<file path="config.mk">
export PLATFORM = asap7
export DESIGN_NAME = mem_access_unit
export DESIGN_NICKNAME = d
export VERILOG_FILES = /design/src/rtl/mau_pkg.sv /design/src/rtl/mau_lane.sv /design/src/rtl/mem_access_unit.sv
export SDC_FILE = /design/constraint.sdc
export NUM_CORES = 1
export LEC_CHECK = 0
export ABC_CLOCK_PERIOD_IN_PS = 483
export BUFFER_PORTS_ARGS = -buffer_cell BUFx4_ASAP7_75t_R
export CAP_MARGIN = 10
export CORE_UTILIZATION = 50
export CORNER = WC
export DETAILED_ROUTE_END_ITERATION = 8
export GPL_ROUTABILITY_DRIVEN = 0
export GPL_TIMING_DRIVEN = 0
export PLACE_DENSITY_LB_ADDON = 0.08
export SYNTH_ARGS = -nofsm -noshare
export SYNTH_HDL_FRONTEND = slang
export SYNTH_SLANG_ARGS = --single-unit
</file>
<file path="constraint.sdc">
# times in ps, capacitances in fF
create_clock -name clk -period 483 [get_ports clk]
set_input_delay 24.15 -clock clk [delete_from_list [all_inputs] [get_ports clk]]
set_output_delay 24.15 -clock clk [all_outputs]
set_load 2 [all_outputs]
</file>
<file path="src/rtl/mau_pkg.sv">
// Shared encodings for the memory access unit: op codes, exception codes, FSM states.
package mau_pkg;

  typedef enum logic [2:0] {
    OP_LW  = 3'd0,
    OP_LH  = 3'd1,
    OP_LHU = 3'd2,
    OP_LB  = 3'd3,
    OP_LBU = 3'd4,
    OP_SW  = 3'd5,
    OP_SH  = 3'd6,
    OP_SB  = 3'd7
  } op_e;

  localparam logic [4:0] EXC_ADEL        = 5'd4;
  localparam logic [4:0] EXC_ADES        = 5'd5;
  localparam logic [4:0] EXC_BUS_TIMEOUT = 5'd7;

  typedef enum logic [1:0] {
    ST_IDLE = 2'd0,
    ST_BUS  = 2'd1,
    ST_RESP = 2'd2
  } state_e;

  function automatic logic is_store(input op_e op);
    return (op == OP_SW) || (op == OP_SH) || (op == OP_SB);
  endfunction

  function automatic logic misaligned(input op_e op, input logic [1:0] addr_lo);
    case (op)
      OP_LW, OP_SW:         return addr_lo != 2'b00;
      OP_LH, OP_LHU, OP_SH: return addr_lo[0];
      default:              return 1'b0;
    endcase
  endfunction

endpackage

</file>
<file path="src/rtl/mau_lane.sv">
// Byte-lane steering: store data/byte enables onto the bus, load extraction from the bus word.
// Purely combinational, no latency, no flow control.
module mau_lane
  import mau_pkg::*;
(
  input  op_e         op,
  input  logic [1:0]  addr_lo,
  input  logic [31:0] wdata,
  input  logic [31:0] rdata,
  output logic [3:0]  be,
  output logic [31:0] wdata_lane,
  output logic [31:0] load_data
);

  logic [7:0]  rd_byte;
  logic [15:0] rd_half;

  assign rd_byte = 8'(rdata >> {addr_lo, 3'b000});
  assign rd_half = addr_lo[1] ? rdata[31:16] : rdata[15:0];

  always_comb begin
    be         = 4'b1111;
    wdata_lane = wdata;
    load_data  = rdata;
    case (op)
      OP_SB: begin
        be         = 4'b0001 << addr_lo;
        wdata_lane = {24'b0, wdata[7:0]} << {addr_lo, 3'b000};
      end
      OP_SH: begin
        be         = addr_lo[1] ? 4'b1100 : 4'b0011;
        wdata_lane = addr_lo[1] ? {wdata[15:0], 16'b0} : {16'b0, wdata[15:0]};
      end
      OP_LB:   load_data = {{24{rd_byte[7]}}, rd_byte};
      OP_LBU:  load_data = {24'b0, rd_byte};
      OP_LH:   load_data = {{16{rd_half[15]}}, rd_half};
      OP_LHU:  load_data = {16'b0, rd_half};
      default: ;
    endcase
  end

endmodule

</file>
<file path="src/rtl/mem_access_unit.sv">
// Load/store unit, one access in flight: accept -> bus (until ack) -> one-cycle response, 2 cycles minimum, no response back-pressure.
// Define MAU_BUS_TIMEOUT_EN to abort a bus wait after TIMEOUT_CYCLES with exception code 7.
module mem_access_unit
  import mau_pkg::*;
#(
  parameter int TIMEOUT_CYCLES = 255
) (
  input  logic        clk,
  input  logic        reset,
  input  logic        req_valid,
  output logic        req_ready,
  input  logic [2:0]  req_op,
  input  logic [31:0] req_addr,
  input  logic [31:0] req_wdata,
  input  logic [31:0] req_pc,
  output logic        resp_valid,
  output logic [31:0] resp_rdata,
  output logic        resp_exc,
  output logic [4:0]  resp_exccode,
  output logic [31:0] resp_pc,
  output logic        bus_req,
  output logic        bus_we,
  output logic [31:0] bus_addr,
  output logic [3:0]  bus_be,
  output logic [31:0] bus_wdata,
  input  logic        bus_ack,
  input  logic [31:0] bus_rdata
);

  state_e      state, state_nxt;
  op_e         req_op_e, op_q;
  logic [31:0] addr_q, wdata_q, pc_q, rdata_q;
  logic        exc_q;
  logic [4:0]  code_q;
  logic        req_mis, tmo_hit;
  logic [3:0]  lane_be;
  logic [31:0] lane_wdata, lane_load;

  assign req_op_e = op_e'(req_op);
  assign req_mis  = misaligned(req_op_e, req_addr[1:0]);

`ifdef MAU_BUS_TIMEOUT_EN
  localparam int CW = $clog2(TIMEOUT_CYCLES + 1);
  logic [CW-1:0] tmo_cnt;

  always_ff @(posedge clk or negedge reset) begin
    if (!reset)                 tmo_cnt <= '0;
    else if (state != ST_BUS)   tmo_cnt <= '0;
    else if (!bus_ack)          tmo_cnt <= tmo_cnt + 1'b1;
  end

  // Fires in the TIMEOUT_CYCLES-th ack-less bus cycle; an ack that cycle still wins.
  assign tmo_hit = (state == ST_BUS) && !bus_ack && (tmo_cnt == CW'(TIMEOUT_CYCLES - 1));
`else
  localparam int timeout_unused = TIMEOUT_CYCLES;
  assign tmo_hit = 1'b0;
`endif

  always_ff @(posedge clk or negedge reset) begin
    if (!reset) state <= ST_IDLE;
    else        state <= state_nxt;
  end

  always_comb begin
    state_nxt  = state;
    req_ready  = 1'b0;
    bus_req    = 1'b0;
    resp_valid = 1'b0;
    case (state)
      ST_IDLE: begin
        req_ready = reset;
        if (req_valid) state_nxt = req_mis ? ST_RESP : ST_BUS;
      end
      ST_BUS: begin
        bus_req = 1'b1;
        if (bus_ack || tmo_hit) state_nxt = ST_RESP;
      end
      ST_RESP: begin
        resp_valid = 1'b1;
        state_nxt  = ST_IDLE;
      end
      default: state_nxt = ST_IDLE;
    endcase
  end

  always_ff @(posedge clk or negedge reset) begin
    if (!reset) begin
      op_q    <= OP_LW;
      addr_q  <= '0;
      wdata_q <= '0;
      pc_q    <= '0;
      rdata_q <= '0;
      exc_q   <= 1'b0;
      code_q  <= '0;
    end else if (state == ST_IDLE && req_valid) begin
      op_q    <= req_op_e;
      addr_q  <= req_addr;
      wdata_q <= req_wdata;
      pc_q    <= req_pc;
      rdata_q <= '0;
      exc_q   <= req_mis;
      code_q  <= req_mis ? (is_store(req_op_e) ? EXC_ADES : EXC_ADEL) : 5'd0;
    end else if (state == ST_BUS) begin
      if (bus_ack) begin
        rdata_q <= bus_rdata;
      end else if (tmo_hit) begin
        exc_q  <= 1'b1;
        code_q <= EXC_BUS_TIMEOUT;
      end
    end
  end

  mau_lane u_lane (
    .op         (op_q),
    .addr_lo    (addr_q[1:0]),
    .wdata      (wdata_q),
    .rdata      (rdata_q),
    .be         (lane_be),
    .wdata_lane (lane_wdata),
    .load_data  (lane_load)
  );

  // Bus fields are held at zero outside BUS so the memory side sees a clean idle bus.
  assign bus_we       = bus_req && is_store(op_q);
  assign bus_addr     = bus_req ? {addr_q[31:2], 2'b00} : 32'd0;
  assign bus_be       = bus_req ? lane_be : 4'd0;
  assign bus_wdata    = bus_we ? lane_wdata : 32'd0;

  assign resp_exc     = resp_valid && exc_q;
  assign resp_exccode = resp_valid ? code_q : 5'd0;
  assign resp_rdata   = (resp_valid && !exc_q && !is_store(op_q)) ? lane_load : 32'd0;
  assign resp_pc      = pc_q;

endmodule

</file>
==> summary.md <==
| Metric | Value |
|---|---|
| Yosys reg bits | 135 |
| Failing checks | negative setup slack |
| CP required | 459 ps |
| Pwr dens | 8770 mW/mm2 |
| Reg2reg setup slack | -7 ps |
| Starting DRT DRC Count | 215 |
| Final Critical Period | 548 ps |
| Internal Power | 1.05 mW |
| Yosys warns | 1 |
| Reg power frac | 28.7% |
| Drt total wl | 4.04 mm |
| Die width | 17.1 um |
| Post-Syn Area per Cell | 0.141 um2 |
| Number of global-route vias before repair | 10800 |
| Clock share of power | 15.3% |
| Drt drc | 0 |
| Syn Std Cell Area | 114 um2 |
| DR WL/cell | 2.29 um |
| Initial Util | 50.9% |
| Port bufs | 271 |
| # H-tree levels | 4 |
| Critical path capture point type | primary output |
| Max clock buf depth | 2 |
| Tot Pwr | 1.72 mW |
| RSZ-0062 raised after global routing | yes |
| Clock Skews | 9.40 ps |
| Dpl ws | 21.5 ps |
| Full die area | 291 um2 |
| Via count | 12000 |
| CP max FO | 8 |
| Net Sw Frac | 38.5% |
| Least-Margin Pin Slew | 125 ps |
| Final setup viols | 69 |
| Core Rows | 55 |
| NetSw | 0.661 mW |
| Slew Viols, Final | 0 |
| Skew-Pair Late Insertion Delay | 125 ps |
| Num CTS Buffers | 17 |
| Comb power frac | 56.1% |
| Final HPWL DP | 2.30 mm |
| Hold crit path type | in2reg |
| Setup ws final | -65.4 ps |
| Routed vias/inst | 6.80 |
| Crit Path Class | reg2out |
| Die H | 17.1 um |
| Post-DRT Antenna Nets | 0 |
| Status | complete, but fails checks |
| Tcrit/Tclk final | 114% |
| Clock sink total | 135 |
| Worst ir drop on vdd | 4030 uV |
| Setup TNS | -3211 ps |
| Cell count after synthesis | 807 |
| Worst setup SP type | flip-flop |
| Share of layout cells above drive strength 1 | 59.5% |
| Arrival time worst endpoint | 524 ps |
| Unique masters post-synth | 34 |
| Max-Slew Margin vs Limit | 60.8% |
| Core Area | 223 um2 |
| Maxcap violations | 0 |
| Area Growth Syn to Fin | 72.6% |
| GRT Total Usage | 14.8% |
| CTS tree | built |
| Diode count | 0 |
| Fin. Hold Viols | 0 |
| Final #Nets | 1772 |
| Fmax | 1820 MHz |
| Largest net degree at the start of global routing | 51 |
| Seq/Total Area, Yosys | 45.1% |
| GRT overflow | 0 |
| Lkg Pwr | 2710 nW |
| Hold WS | 11.7 ps |
| First-pass GRT wire length | 5.44 mm |
| Clock Tree Root | BUFx4 |
| CTS clk-pin slew, worst paths | 23 ps |
| Pre-antenna DRT Iters | 4 |
| # IOs | 277 |
-- path summary, 6_finish.rpt --
path,start,to,depth (start not counted)
setup / recovery,op_q[0],bus_wdata[8],6
hold / removal,bus_ack,rdata_q[0],4
setup reg to reg,state[0],rdata_q[2],11
hold reg to reg,resp_pc[4],resp_pc[4],2
max in group asynchronous,reset,rdata_q[2],7
min in group asynchronous,reset,addr_q[16],6
-- synthesized netlist by cell type --
cell | instances | area [um2]
AND2x4 | 2 | 0.292
TIELOx1 | 1 | 0.0437
OA22x2 | 1 | 0.146
OA222x2 | 8 | 1.40
OA211x2 | 11 | 1.28
OR5x1 | 1 | 0.117
BUFx6f | 2 | 0.292
OAI22x1 | 17 | 2.48
AO22x1 | 17 | 2.23
OR4x1 | 2 | 0.204
AND3x1 | 7 | 0.612
OR2x2 | 1 | 0.0875
INVx1 | 73 | 3.19
AOI221x1 | 9 | 1.84
OA31x2 | 14 | 3.06
OR3x1 | 6 | 0.525
BUFx3 | 15 | 1.31
AOI21x1 | 3 | 0.350
NAND2x1 | 3 | 0.262
DFFASRHQNx1 | 135 | 51.2
TIEHIx1 | 1 | 0.0437
NOR2x1 | 125 | 10.9
NAND2x2 | 1 | 0.146
AND2x2 | 54 | 4.72
BUFx4f | 2 | 0.233
OR2x6 | 1 | 0.175
AO32x1 | 32 | 3.73
XNOR2x2 | 1 | 0.160
INVx2 | 5 | 0.292
BUFx2 | 82 | 5.98
NOR2x2 | 3 | 0.437
AO21x1 | 128 | 11.2
OA21x2 | 43 | 4.39
XOR2x2 | 1 | 0.160
-- final cells by class --
cell class | count | area [um2]
Clock inverter | 13 | 1.98
Timing Repair Buffer | 695 | 65.4
Inverter | 78 | 3.60
Tap cell | 110 | 3.21
Timing Repair inverter | 1 | 0.0875
Clock buffer | 19 | 3.72
Buffer | 76 | 7.90
Tie cell | 140 | 6.12
Fill cell | 814 | 27.0
Multi-Input combinational cell | 493 | 52.8
Sequential cell | 135 | 51.2
-- repair_timing --
| action | CTS | global route |
|---|---|---|
| setup buffers | 25 | 29 |
| cloned | 4 | 11 |
| pin swaps | 30 | 59 |
| endpoints found under the hold margin | 269 | 56 |
| endpoints found under the setup margin | 99 | 165 |
| hold buffers | 279 | 78 |
-- power groups by stage --
| stage | Combinational [mW] | Sequential (mW) | Clock (mW) |
|---|---|---|---|
| final | 0.963 | 0.493 | 0.262 |
| after global routing | 0.990 | 0.497 | 0.269 |
| after CTS | 0.849 | 0.484 | 0.260 |
| after detailed placement | 0.706 | 0.488 | 0 |
| after global placement | 0.699 | 0.486 | 0 |
| after floorplan | 0.515 | 0.474 | 0 |
-- logic make-up after synthesis --
group           after synthesis  share of synthesized area, %
other cells                   2                        0.0771
flops                       135                          45.1
compound gates              283                          28.3
buf+inv                     179                          9.96
xor+xnor                      2                         0.283
simple gates                206                          16.3
-- per-stage QoR --
step	instance area, um2	instances	utilization, %
CTS	185	1667	82.9
finish	196	1760	87.9
floorplan	120	945	-
global route	196	1760	87.9
global placement	150	1326	67.5
detailed placement	151	1328	67.9
-- critical path, stage by stage, from the launching register on --
cell         delay, ps
DFFASRHQNx1        107
AND2x4              45
OR4x1               61
OR5x1               78
BUFx6f              40
OAI22x1             29
BUFx4f              38
-- per-layer routing --
metal  part of all wire [%]  wire length, um  GRT usage (%)
M2                       29             1160           32.1
M3                       51             2050           30.3
M4                       16              660           5.74
M5                      4.1              165           4.44
M6                    0.025                1              0
M7                        0                0              0
-- state kept, by name (all words and copies together) (netlist names) --
name     count
state        2
addr_q      32
rdata_q     32
wdata_q     32
resp_pc     32
code_q       2
op_q         3
-- cells in the final DEF, fill, tap and decap left out, drive strengths merged --
cell,netlist,layout
NOR2,128,128
OAI22,17,17
OA21,43,43
OR3,6,6
XNOR2,1,1
AND3,7,7
OA211,11,11
BUF,101,790
AND2,56,56
INV,78,89
XOR2,1,1
NAND2,4,5
CKINVDC,0,3
OA22,1,1
DFFASRHQN,135,135
TIEHI,1,135
OR5,1,1
OR2,2,2
AO32,32,32
TIELO,1,5
AOI21,3,4
AO22,17,17
OA222,8,8
AO21,128,128
OA31,14,14
AOI221,9,9
OR4,2,2
Note: power is estimated with default switching activity, not from simulation.
